### src/rtl/mac_send_arbiter.sv
// mac_send_arbiter: round-robin share of the TX MAC among ARP/ICMP/UDP.
// Optional frame-length watchdog is built when TX_WATCHDOG_EN is defined.
module mac_send_arbiter #(
  parameter int IFG_CYCLES      = 12,
  parameter int MAX_FRAME_BYTES = 1518
) (
  input  logic       clock,
  input  logic       reset_n,
  input  logic [2:0] req,
  input  logic [2:0] valid,
  input  logic [7:0] data0,
  input  logic [7:0] data1,
  input  logic [7:0] data2,
  output logic [2:0] grant,
  output logic       tx_enable,
  output logic [7:0] tx_data,
  output logic       busy,
  output logic       wd_abort,
  output logic [3:0] arb_state
);

  localparam logic [3:0] ST_IDLE  = 4'd1;
  localparam logic [3:0] ST_GRANT = 4'd2;
  localparam logic [3:0] ST_SEND  = 4'd4;
  localparam logic [3:0] ST_GAP   = 4'd8;

  localparam int I_IDLE  = 0;
  localparam int I_GRANT = 1;
  localparam int I_SEND  = 2;
  localparam int I_GAP   = 3;

  localparam logic [7:0] GAP_LOAD = 8'(IFG_CYCLES - 1);

  logic [3:0] state;
  logic [3:0] state_nxt;
  logic [1:0] last;
  logic [1:0] last_nxt;
  logic [1:0] pick;
  logic [2:0] pick_hot;
  logic [2:0] grant_nxt;
  logic       tx_en_nxt;
  logic [7:0] tx_data_nxt;
  logic [7:0] gap_cnt;
  logic [7:0] gap_nxt;
  logic [7:0] data_g;
  logic       valid_g;
  logic       req_g;
  logic       gap_done;
  logic       wd_hit;

  assign valid_g  = |(valid & grant);
  assign req_g    = |(req & grant);
  assign data_g   = ({8{grant[0]}} & data0)
                  | ({8{grant[1]}} & data1)
                  | ({8{grant[2]}} & data2);
  assign gap_done = (gap_cnt == 8'd0);
  assign pick_hot = 3'b001 << pick;

  assign busy      = ~state[I_IDLE];
  assign arb_state = state;

  // round-robin: first requester at or after last+1 (mod 3)
  always_comb begin
    pick = last;
    case (last)
      2'd0: begin
        if (req[1])      pick = 2'd1;
        else if (req[2]) pick = 2'd2;
        else             pick = 2'd0;
      end
      2'd1: begin
        if (req[2])      pick = 2'd2;
        else if (req[0]) pick = 2'd0;
        else             pick = 2'd1;
      end
      default: begin
        if (req[0])      pick = 2'd0;
        else if (req[1]) pick = 2'd1;
        else             pick = 2'd2;
      end
    endcase
  end

  // state register
  always_ff @(posedge clock) begin
    if (!reset_n) state <= ST_IDLE;
    else          state <= state_nxt;
  end

  // next-state decode
  always_comb begin
    state_nxt = state;
    unique case (1'b1)
      state[I_IDLE]: begin
        if (|req) state_nxt = ST_GRANT;
      end
      state[I_GRANT]: begin
        if (valid_g)     state_nxt = ST_SEND;
        else if (!req_g) state_nxt = ST_IDLE;
      end
      state[I_SEND]: begin
        if (wd_hit || !valid_g) state_nxt = ST_GAP;
      end
      state[I_GAP]: begin
        if (gap_done) state_nxt = ST_IDLE;
      end
      default: state_nxt = ST_IDLE;
    endcase
  end

  // next values of grant, MAC byte path and gap counter
  always_comb begin
    grant_nxt   = grant;
    last_nxt    = last;
    tx_en_nxt   = 1'b0;
    tx_data_nxt = tx_data;
    gap_nxt     = gap_cnt;
    unique case (1'b1)
      state[I_IDLE]: begin
        if (|req) begin
          grant_nxt = pick_hot;
          last_nxt  = pick;
        end
      end
      state[I_GRANT]: begin
        if (valid_g) begin
          tx_en_nxt   = 1'b1;
          tx_data_nxt = data_g;
        end else if (!req_g) begin
          grant_nxt = 3'b000;
        end
      end
      state[I_SEND]: begin
        tx_data_nxt = data_g;
        if (wd_hit || !valid_g) begin
          grant_nxt = 3'b000;
          gap_nxt   = GAP_LOAD;
        end else begin
          tx_en_nxt = 1'b1;
        end
      end
      state[I_GAP]: begin
        if (!gap_done) gap_nxt = gap_cnt - 8'd1;
      end
      default: grant_nxt = 3'b000;
    endcase
  end

  // registered outputs and arbitration history
  always_ff @(posedge clock) begin
    if (!reset_n) begin
      grant     <= 3'b000;
      last      <= 2'd2;
      tx_enable <= 1'b0;
      tx_data   <= 8'h00;
      gap_cnt   <= 8'd0;
    end else begin
      grant     <= grant_nxt;
      last      <= last_nxt;
      tx_enable <= tx_en_nxt;
      tx_data   <= tx_data_nxt;
      gap_cnt   <= gap_nxt;
    end
  end

`ifdef TX_WATCHDOG_EN
  logic [10:0] byte_cnt;

  assign wd_hit = state[I_SEND] & valid_g
                & (byte_cnt == 11'(MAX_FRAME_BYTES));

  // bytes already handed to the MAC in this frame
  always_ff @(posedge clock) begin
    if (!reset_n)       byte_cnt <= 11'd0;
    else if (tx_en_nxt) byte_cnt <= byte_cnt + 11'd1;
    else                byte_cnt <= 11'd0;
  end

  // one-cycle truncation flag
  always_ff @(posedge clock) begin
    if (!reset_n) wd_abort <= 1'b0;
    else          wd_abort <= wd_hit;
  end
`else
  // no length limit: frames of any length pass untouched
  assign wd_hit   = (MAX_FRAME_BYTES < 0);
  assign wd_abort = 1'b0;
`endif

endmodule
### config.mk
export PLATFORM = ihp-sg13g2
export DESIGN_NAME = mac_send_arbiter
export DESIGN_NICKNAME = d
export VERILOG_FILES = /design/src/rtl/mac_send_arbiter.sv
export SDC_FILE = /design/constraint.sdc
export NUM_CORES = 1
export LEC_CHECK = 0
export ABC_AREA = 1
export BUFFER_PORTS_ARGS = -buffer_cell sg13g2_buf_2
export CORE_MARGIN = 20
export CORE_UTILIZATION = 30
export CTS_CLUSTER_DIAMETER = 200
export DETAILED_ROUTE_END_ITERATION = 7
export PLACE_DENSITY = 0.51
export SKIP_LAST_GASP = 1
export SLEW_MARGIN = 5
export SYNTH_ARGS = -nofsm -noshare
export SYNTH_HDL_FRONTEND = slang
export SYNTH_SLANG_ARGS = --single-unit
export TNS_END_PERCENT = 5
### constraint.sdc
create_clock -name clock -period 1.3 [get_ports clock]
set_clock_uncertainty 0.2 [all_clocks]
set_input_delay 0.13 -clock clock [delete_from_list [all_inputs] [get_ports clock]]
set_output_delay 0.13 -clock clock [all_outputs]
set_load 0.02 [all_outputs]
==> impl_metrics.csv, run 1 <==
group,metric,value,unit
clock_tree,clock_latency,0.20,ns
clock_tree,clk_pin_slew,0.05,ns
yosys,synth_compound_area_frac,0.1620,
sta,setup_viol,0,
floorplanning,ioPinCount,50,
floorplanning,coreArea,0.008709,mm²
global_route,grt_max_degree,9,
placement,globalplace.congestion,0.5541,
clock_tree,cts_tree,"built",
sta,rsz0062_at_grt,"yes",
yosys,ys_seq_area_frac,0.4567,
routing,routed_wl,6539,µm
yosys,synth_ff_type,"dfrbpq_1",
routing,first_iter_violations,84,
global_route,grt_overflow,0,
yosys,synth_most_common_cell,"nand2_1",
yosys,synth-xor-area-share,0.005205,
worst_setup_path,critical_path_class,"flip-flop to flip-flop",
yosys,synthMuxAreaShare,0,
yosys,avgSynthCellArea,13.60,µm²
yosys,synthSimpleGateAreaFrac,0.2681,
yosys,yosys_warnings,1,
yosys,syn_area,0.002789,mm²
clock_tree,cts_root_buf,"buf_4",
yosys,synth_top_area_frac,0.4567,
sta,finalMaxSlewViolations,0,
final_layout,seq_area,0.001274,mm²
status,status,"completed",
floorplanning,die_w,136.4,µm
yosys,ys_seq_elements,26,
worst_setup_path,cp.required,1.19,ns
sta,drv_fanout,0,
routing,drtAntennaViolNets,0,
global_route,grt_pass1_vias,1739,
clock_tree,clk_path_buf_depth,2,
routing,drcViolationCount,0,
yosys,yosys.area.top_type,"dfrbpq_1",
final_layout,drive_gt1_frac,0.2178,
sta,clock.fmax,801.3,MHz
clock_tree,numCtsBuffers,5,
yosys,synth_cell_types,23,
floorplanning,tap_cells,0,
sta,worstMarginPinSlew,0.2733,ns
sta,fin_crit_sh,0.9599,
floorplanning,core.rowCount,24,
floorplanning,die_h,136.4,µm
routing,dr.pass1.iters,4,
yosys,synth_comb_area_leader,"simple AND/OR/NAND/NOR gates",
sta,min_period,1.248,ns
worst_setup_path,critPathLaunchType,"flip-flop",
global_route,grt_pass1_wl,10250,µm
flow_run,drv_cap,0,
final_layout,fillCellCount,571,
yosys,syn_inst,205,
clock_tree,cts.sinks,26,
placement,dp_hpwl,5071,µm
worst_setup_path,worstPathArrival,1.13,ns
yosys,ys_top_cells_by_area,"dfrbpq_1 46%, nand2_1 11%, a21oi_1 6.8%, inv_1 5.7%, o21ai_1 5.2%",
routing,vias,1590,
final_layout,num_antenna_cells,0,
power_and_ir_drop,cellLeakagePower,312.3,nW
worst_setup_path,end_kind,"flip-flop",
final_layout,areaGrowthSynthToFinish,41.31,%
power_and_ir_drop,ir_drop,4.949,mV
floorplanning,start_util,0.3202,
routing,vias_per_cell,4.877,
placement,dpl.cell_count,296,
final_layout,nets,358,
final_layout,fin_cells,326,
min_path,hp-class,"input pin to flip-flop",
clock_tree,htreeDepth,2,
sta,relSlewSlack,0.8910,
placement,io_buffers,48,
sta,worst_hold_slack,0.004626,ns
global_route,grtUsageTotal,0.05116,
global_route,antenna_found_initial,0,
sta,finalHoldViolations,0,
worst_setup_path,path_max_fanout,5,
power_and_ir_drop,pwr_density_cell,573.4,mW/mm²
final_layout,multi_input_area,0.001225,mm²
routing,post_drt_wl_per_cell,20.06,µm
worst_setup_path,rrSetupSlack,0.05,ns
yosys,synth_commonest_cells,"42 x nand2_1, 29 x inv_1, 26 x dfrbpq_1, 21 x a21oi_1, 16 x o21ai_1",
floorplanning,die_area,0.01861,mm²
-- flip-flops by register name (all words and copies together), names as in the netlist --
signal / count
tx_data: 8
grant: 3
tx_enable: 1
arb_state: 4
gap_cnt: 8
last: 2
-- where the power goes --
group / total [W] / internal, W / switching, W
combinational: 0.000645 / 0.000278 / 0.000367
sequential: 0.00128 / 0.00124 / 0.0000491
clock: 0.000330 / 0.000147 / 0.000182
total: 0.00226 / 0.00166 / 0.000598
-- kinds of logic (layout without fill, tap and decap cells) --
family | Yosys count | after routing
xor+xnor | 1 | 1
other cells | 2 | 27
buf+inv | 40 | 136
simple gates | 91 | 91
compound gates | 45 | 45
flops | 26 | 26
-- routing by layer --
metal | part of all wire | vias up | track usage | wire length [µm]
Metal2 | 0.55 | 675 | 0.1257 | 3578
Metal5 | 0 | - | 0 | 0
Metal3 | 0.44 | 13 | 0.08377 | 2890
Metal4 | 0.011 | 0 | 0 | 70
Metal1 | - | 902 | - | -
-- stage by stage --
stage          setup TNS [ns]  area (µm²)  utilization  power (W)  setup slack [ns]
2_1_floorplan               0        2970            -   0.001663            0.1019
3_3_place_gp         -0.09193        3502       0.4021   0.001894          -0.04770
3_5_place_dp         -0.03586        3502       0.4021   0.001894          -0.02602
4_1_cts                     0        3914       0.4494   0.002278          0.007958
5_1_grt               -0.3859        3941       0.4525   0.002399          -0.04970
6_report                    0        3941       0.4525   0.002260           0.05207
-- cells in the final DEF (no fill, tap or decap), types with 7 or more instances in the layout --
master and n:
a221oi_1 8, a21oi_1 21, dfrbpq_1 26, buf_1 26, buf_2 53, tiehi 26
nor2_2 7, o21ai_1 16, inv_1 31, nand3_1 15, dlygate4sd3_1 19, nor2_1 14
nand2_1 40
-- final timing paths --
check | endpoint | depth (start not counted) | start
worst min register to register | gap_cnt[7] | 2 | gap_cnt[7]
worst min-delay path | tx_data[2] | 5 | data0[2]
worst max register to register | gap_cnt[2] | 9 | grant[1]
worst max-delay path | gap_cnt[2] | 9 | grant[1]
-- critical path: stages (launching register included) --
cell	delay, ns
dfrbpq_1	0.18
nand2_1	0.04
nand3_1	0.10
inv_1	0.06
nand2_1	0.08
o21ai_1	0.14
buf_2	0.16
nand3_1	0.09
nand2_2	0.05
nor2_1	0.03
-- what timing repair did --
item | 4_1_cts | 5_1_grt
endpoints found under the setup margin | 2 | 16
setup buffers | 2 | 2
pin swaps | 3 | 4
gates resized for setup | 1 | 5
hold endpoints to repair | 10 | 0
hold buffers | 19 | 0
-- cell type report --
cell class | count | area share
Inverter | 30 | 0.04282
Tie cell | 27 | 0.04972
Timing Repair Buffer | 99 | 0.2523
Multi-Input combinational cell | 137 | 0.3108
Sequential cell | 26 | 0.3232
Clock buffer | 5 | 0.01842
Clock inverter | 2 | 0.002762
Note: power is estimated with default switching activity, not from simulation.
==> run 2: changes to the inputs <==
--- a/config.mk
+++ b/config.mk
@@ -7,11 +7,13 @@
 export LEC_CHECK = 0
 export ABC_AREA = 1
 export BUFFER_PORTS_ARGS = -buffer_cell sg13g2_buf_2
+export CELL_PAD_IN_SITES_DETAIL_PLACEMENT = 1
+export CELL_PAD_IN_SITES_GLOBAL_PLACEMENT = 2
 export CORE_MARGIN = 20
-export CORE_UTILIZATION = 30
+export CORE_UTILIZATION = 28
 export CTS_CLUSTER_DIAMETER = 200
 export DETAILED_ROUTE_END_ITERATION = 7
-export PLACE_DENSITY = 0.51
+export PLACE_DENSITY = 0.74
 export SKIP_LAST_GASP = 1
 export SLEW_MARGIN = 5
 export SYNTH_ARGS = -nofsm -noshare
==> impl_metrics.csv, run 2 (synthesis gave the netlist of run 1 again) <==
group,metric,value,unit
clock_tree,cts.sinks,26,
sta,setup_slack,-0.01547,ns
placement,placed_cell_area,0.003456,mm²
sta,setup_tns,-0.04065,ns
power_and_ir_drop,ir_drop,9.354,mV
global_route,grt_max_degree,9,
final_layout,finalInstanceArea,0.003861,mm²
sta,finalMaxSlewViolations,0,
floorplanning,ioPinCount,50,
clock_tree,clk_pin_slew,0.05,ns
sta,rsz0062_at_grt,"yes",
sta,relSlewSlack,0.9311,
status,status,"complete, but fails checks",
routing,first_iter_violations,82,
clock_tree,numCtsBuffers,5,
placement,io_buffers,48,
power_and_ir_drop,pwr_density_cell,580.8,mW/mm²
sta,finalHoldViolations,0,
worst_setup_path,critical_path_class,"flip-flop to flip-flop",
final_layout,final_common_cell,"buf_2",
routing,drcViolationCount,0,
power_and_ir_drop,cellLeakagePower,330.3,nW
sta,worst_hold_slack,0.01701,ns
min_path,hp-class,"input pin to flip-flop",
clock_tree,htreeDepth,2,
sta,fin_crit_sh,1.012,
worst_setup_path,path_max_fanout,7,
routing,post_drt_wl_per_cell,22.24,µm
worst_setup_path,timing.rr.end,"gap_cnt[0]",
routing,dr.pass1.iters,4,
placement,globalplace.congestion,0.5280,
final_layout,drive_gt1_frac,0.2226,
final_layout,fillCellCount,728,
global_route,grt_pass1_vias,1728,
sta,drv_fanout,0,
sta,setup_viol,3,
min_path,min-delay-start,"data0[5]",
clock_tree,clock_latency,0.19,ns
global_route,grt_pass1_wl,10920,µm
floorplanning,core.rowCount,25,
sta,clock.fmax,760.2,MHz
worst_setup_path,critPathLaunchType,"flip-flop",
worst_setup_path,crit_top_cell,"nor2_2",
floorplanning,die_area,0.01954,mm²
worst_setup_path,worst_path_largest_cell_delay,0.19,ns
min_path,min_to,"tx_data[5]",
routing,vias,1572,
placement,dp_hpwl,5602,µm
final_layout,nets,351,
worst_setup_path,cp_slowest_cell,"dfrbpq_2",
routing,detail_route.wirelength.metal2,3981,µm
sta,worstMarginPinSlew,0.1729,ns
routing,vias_per_cell,4.928,
worst_setup_path,end_kind,"flip-flop",
status,violations,"setup timing",
floorplanning,tap_cells,0,
routing,routed_wl,7095,µm
worst_setup_path,rr_worst_depth,9,
final_layout,num_antenna_cells,0,
worst_setup_path,rr_startpoint,"gap_cnt[1]",
clock_tree,clk_path_buf_depth,2,
global_route,grtUsageTotal,0.04986,
floorplanning,start_util,0.2970,
global_route,grt_overflow,0,
power_and_ir_drop,p_total,0.002243,W
clock_tree,cts_root_buf,"buf_4",
sta,min_period,1.315,ns
worst_setup_path,worstPathArrival,1.20,ns
min_path,hold_depth,5,
floorplanning,die_h,139.8,µm
flow_run,drv_cap,0,
floorplanning,die_w,139.8,µm
clock_tree,cts_tree,"built",
final_layout,areaGrowthSynthToFinish,38.45,%
routing,drtAntennaViolNets,0,
worst_setup_path,rrSetupSlack,-0.02,ns
final_layout,seq_area,0.001277,mm²
routing,top_layer,"Metal4",
floorplanning,coreArea,0.009390,mm²
final_layout,fin_util,0.4112,
global_route,antenna_found_initial,0,
routing,wl_metal4,66,µm
worst_setup_path,crit_chain,"nor2_2 > nand4_1 > nor3_2 > nand3_1 > buf_4 > nand2_2 > inv_4 > nor2_2 > nor2_2",
final_layout,multi_input_area,0.001221,mm²
routing,wl_metal3,3047,µm
worst_setup_path,cp.required,1.18,ns
final_layout,final_cell_mix,"52 x buf_2, 42 x nand2_1, 31 x inv_1",
## run 2: timing repair
action                                  in CTS  in global routing
pin swaps                                    0                  7
endpoints found under the setup margin       4                 16
resized for setup                            2                  5
gates cloned                                 0                  0
setup buffers                                0                  6
hold buffers                                16                  0
endpoints found under the hold margin       12                  0
## run 2: through the flow
stage | instances | setup WS, ns
after floorplan | 230 | 0.1019
after global placement | 290 | -0.01099
after detailed placement | 290 | -0.02135
after CTS | 313 | -0.006891
after global routing | 319 | -0.1363
final | 319 | -0.01547
## run 2: routing by layer
layer,vias to the layer above,track usage
Metal4,0,0
Metal2,673,0.1284
Metal5,-,0
Metal3,9,0.07728
Metal1,890,-
## run 2: area by class of cell
| class | count | share of cell area |
|---|---|---|
| clock buffer | 5 | 0.01880 |
| clock inverter | 2 | 0.002820 |
| inverter | 30 | 0.04370 |
| multi-input combinational | 137 | 0.3163 |
| sequential | 26 | 0.3308 |
| tie | 27 | 0.05075 |
| timing repair buffer | 92 | 0.2368 |
## run 2: worst max path at each step
stage	to	slack (ns)	startpoint
6_report	gap_cnt[0]	-0.02	gap_cnt[1]
5_1_grt	gap_cnt[6]	-0.14	gap_cnt[2]
4_1_cts	gap_cnt[5]	-0.007	gap_cnt[4]
3_3_place_gp	gap_cnt[6]	-0.01	gap_cnt[1]
3_5_place_dp	gap_cnt[6]	-0.02	gap_cnt[0]
2_1_floorplan	gap_cnt[0]	0.10	gap_cnt[0]
## run 2: worst max-delay path: cells and delay by family, from the launching register on
family,cells,cell delay (ns)
DFF,1,0.19
buffers and inverters,2,0.17
and+or+nand+nor,7,0.64
## run 2: report_power, final
| group | internal (W) | switching, W |
|---|---|---|
| sequential | 0.00124 | 0.0000553 |
| combinational | 0.000266 | 0.000369 |
| clock | 0.000147 | 0.000168 |
| total | 0.00165 | 0.000592 |
==> run 3: changes to the inputs <==
--- a/config.mk
+++ b/config.mk
@@ -5,12 +5,12 @@
 export SDC_FILE = /design/constraint.sdc
 export NUM_CORES = 1
 export LEC_CHECK = 0
-export ABC_AREA = 1
+export ABC_AREA = 0
 export BUFFER_PORTS_ARGS = -buffer_cell sg13g2_buf_2
 export CELL_PAD_IN_SITES_DETAIL_PLACEMENT = 1
 export CELL_PAD_IN_SITES_GLOBAL_PLACEMENT = 2
 export CORE_MARGIN = 20
-export CORE_UTILIZATION = 28
+export CORE_UTILIZATION = 29
 export CTS_CLUSTER_DIAMETER = 200
 export DETAILED_ROUTE_END_ITERATION = 7
 export PLACE_DENSITY = 0.74
==> impl_metrics.csv, run 3 <==
group,metric,value,unit
status,status,"completed",
yosys,syn_area,0.002716,mm²
yosys,synth_most_common_cell,"nand2_1",
floorplanning,die_w,136.8,µm
sta,relSlewSlack,0.9059,
flow_run,drv_cap,0,
global_route,grt_pass1_wl,9475,µm
clock_tree,cts.sinks,26,
yosys,yosys.area.top_type,"dfrbpq_1",
power_and_ir_drop,ir_drop,4.060,mV
yosys,synth_ff_type,"dfrbpq_1",
routing,drtAntennaViolNets,0,
global_route,grt_overflow,0,
placement,dpl.cell_count,259,
placement,io_buffers,48,
final_layout,final_common_cell,"buf_2",
power_and_ir_drop,intPower,0.001484,W
power_and_ir_drop,p_total,0.001914,W
clock_tree,clk_path_buf_depth,2,
power_and_ir_drop,sequentialPowerShare,0.621,
power_and_ir_drop,pwr_density_cell,533.9,mW/mm²
routing,post_drt_wl_per_cell,22.29,µm
yosys,synth_cell_types,28,
yosys,synth_top_area_frac,0.4690,
final_layout,fillCellCount,643,
worst_setup_path,path_max_fanout,5,
clock_tree,htreeDepth,2,
yosys,yosys_warnings,1,
sta,clock.fmax,792.7,MHz
yosys,synthSimpleGateAreaFrac,0.2211,
sta,rsz0062_at_grt,"yes",
worst_setup_path,critical_path_class,"flip-flop to flip-flop",
worst_setup_path,end_kind,"flip-flop",
sta,setup_tns,0,ns
global_route,antenna_found_initial,0,
global_route,grt_pass1_vias,1572,
min_path,hp-class,"input pin to flip-flop",
power_and_ir_drop,power.switching,0.0004293,W
yosys,synth_comb_area_leader,"simple AND/OR/NAND/NOR gates",
final_layout,areaGrowthSynthToFinish,32.00,%
power_and_ir_drop,clock_power_share,0.171,
floorplanning,start_util,0.3103,
floorplanning,coreArea,0.008753,mm²
placement,dp_hpwl,5051,µm
placement,globalplace.congestion,0.4531,
worst_setup_path,rr_startpoint,"grant[0]",
yosys,synth-xor-area-share,0,
sta,finalHoldViolations,0,
worst_setup_path,cp.required,1.19,ns
final_layout,final_cell_mix,"51 x buf_2, 29 x nand2_1, 26 x dfrbpq_1, 26 x tiehi, 22 x buf_1",
worst_setup_path,startpoint,"grant[0]",
sta,fin_crit_sh,0.9704,
worst_setup_path,cp_slowest_cell,"nor2b_1",
routing,vias,1403,
yosys,synth_compound_area_frac,0.2130,
floorplanning,tap_cells,0,
clock_tree,clk_pin_slew,0.05,ns
power_and_ir_drop,p_comb_frac,0.208,
sta,finalMaxSlewViolations,0,
final_layout,multi_input_area,0.001263,mm²
final_layout,seq_area,0.001274,mm²
routing,first_iter_violations,68,
sta,drv_fanout,0,
global_route,grtUsageTotal,0.04629,
yosys,synthMuxAreaShare,0.02672,
worst_setup_path,rrSetupSlack,0.04,ns
floorplanning,die_h,136.8,µm
yosys,ys_seq_area_frac,0.4690,
final_layout,fin_cells,277,
floorplanning,die_area,0.01871,mm²
yosys,synth_commonest_cells,"29 x nand2_1, 26 x dfrbpq_1, 19 x a21oi_1, 12 x a21o_1",
floorplanning,core.rowCount,24,
power_and_ir_drop,cellLeakagePower,314.1,nW
routing,drcViolationCount,0,
floorplanning,ioPinCount,50,
yosys,ys_top_cells_by_area,"dfrbpq_1 47%, nand2_1 7.8%, a21oi_1 6.3%, a21o_1 5.6%, a22oi_1 4.4%",
clock_tree,cts_tree,"built",
worst_setup_path,rr_worst_depth,5,
global_route,grt_max_degree,9,
routing,dr.pass1.iters,4,
power_and_ir_drop,switching_share,0.2243,
routing,routed_wl,6175,µm
worst_setup_path,critPathLaunchType,"flip-flop",
clock_tree,numCtsBuffers,5,
routing,vias_per_cell,5.065,
yosys,ys_seq_elements,26,
final_layout,drive_gt1_frac,0.2202,
worst_setup_path,crit_end,"gap_cnt[3]",
clock_tree,cts_root_buf,"buf_4",
final_layout,nets,309,
worst_setup_path,worst_path_largest_cell_delay,0.24,ns
sta,min_period,1.261,ns
final_layout,num_antenna_cells,0,
worst_setup_path,timing.rr.end,"gap_cnt[3]",
clock_tree,clock_latency,0.20,ns
yosys,syn_inst,175,
sta,worstMarginPinSlew,0.2359,ns
yosys,avgSynthCellArea,15.52,µm²
worst_setup_path,crit_chain,"a22oi_1 > a21o_2 > nor2b_1 > nand2_1 > a21o_1",
sta,setup_viol,0,
sta,worst_hold_slack,0.01178,ns
worst_setup_path,worstPathArrival,1.15,ns
[run 3: changes by cell type after synthesis, sizes merged, moves of 7 or more]
cell	before	now
inv	30	9
nand2	43	29
a21o	0	13
a22oi	0	11
nand3	15	4
nor2	21	11
and2	0	7
[run 3: cells by family (layout without fill, tap and decap cells)]
logic type      Yosys count  after routing
compound gates           55             55
buf+inv                  18             95
flops                    26             26
mux                       4              4
other cells               2             27
simple gates             70             70
[run 3: layout make-up]
type / count / area share
clock buffers: 5 / 0.02024
clock inverters: 2 / 0.003036
inverters: 9 / 0.01366
multi-input cells: 129 / 0.3522
flip-flops and latches: 26 / 0.3553
tie cells: 27 / 0.05466
repair buffers: 79 / 0.2009
[run 3: what timing repair did]
item	4_1_cts	5_1_grt
endpoints found under the hold margin	5	1
resized for setup	1	1
hold buffers	5	1
pin swaps	1	9
endpoints found under the setup margin	2	16
setup buffers	2	3
[run 3: how the worst min path moves through the flow]
stage	from	end	cells past startpoint
global route	data2[4]	tx_data[4]	4
finish	data2[4]	tx_data[4]	4
detailed placement	gap_cnt[7]	gap_cnt[7]	2
global placement	gap_cnt[7]	gap_cnt[7]	2
CTS	data2[4]	tx_data[4]	4
floorplan	gap_cnt[7]	gap_cnt[7]	2
[run 3: through the flow]
stage                       util  cell area [µm²]  setup WS [ns]
after floorplan                -             2898        0.03922
after global placement    0.3833             3355        0.01656
after detailed placement  0.3833             3355      -0.006651
after CTS                 0.4051             3545        0.01453
after global routing      0.4096             3585       -0.05470
final                     0.4096             3585        0.03852
[run 3: power groups by stage]
stage	Sequential, W	Clock, W	Combinational [W]
after global placement	0.00120	0	0.000386
after floorplan	0.00123	0	0.000246
after global routing	0.00119	0.000370	0.000447
after CTS	0.00119	0.000343	0.000402
final	0.00119	0.000328	0.000398
after detailed placement	0.00120	0	0.000388
[run 3: per-layer routing]
layer	share of wire	routed length (µm)	vias to the layer above	track usage
Metal5	0	0	-	0
Metal4	0.00049	3	0	0
Metal3	0.46	2817	2	0.07745
Metal2	0.54	3354	597	0.1115
Metal1	-	-	804	-
[run 3: worst max-delay path, delay by kind of cell (launching register included)]
kind / cells / cell delay [ns]
flops: 1 / 0.18
simple gates: 2 / 0.36
compound gates: 3 / 0.42
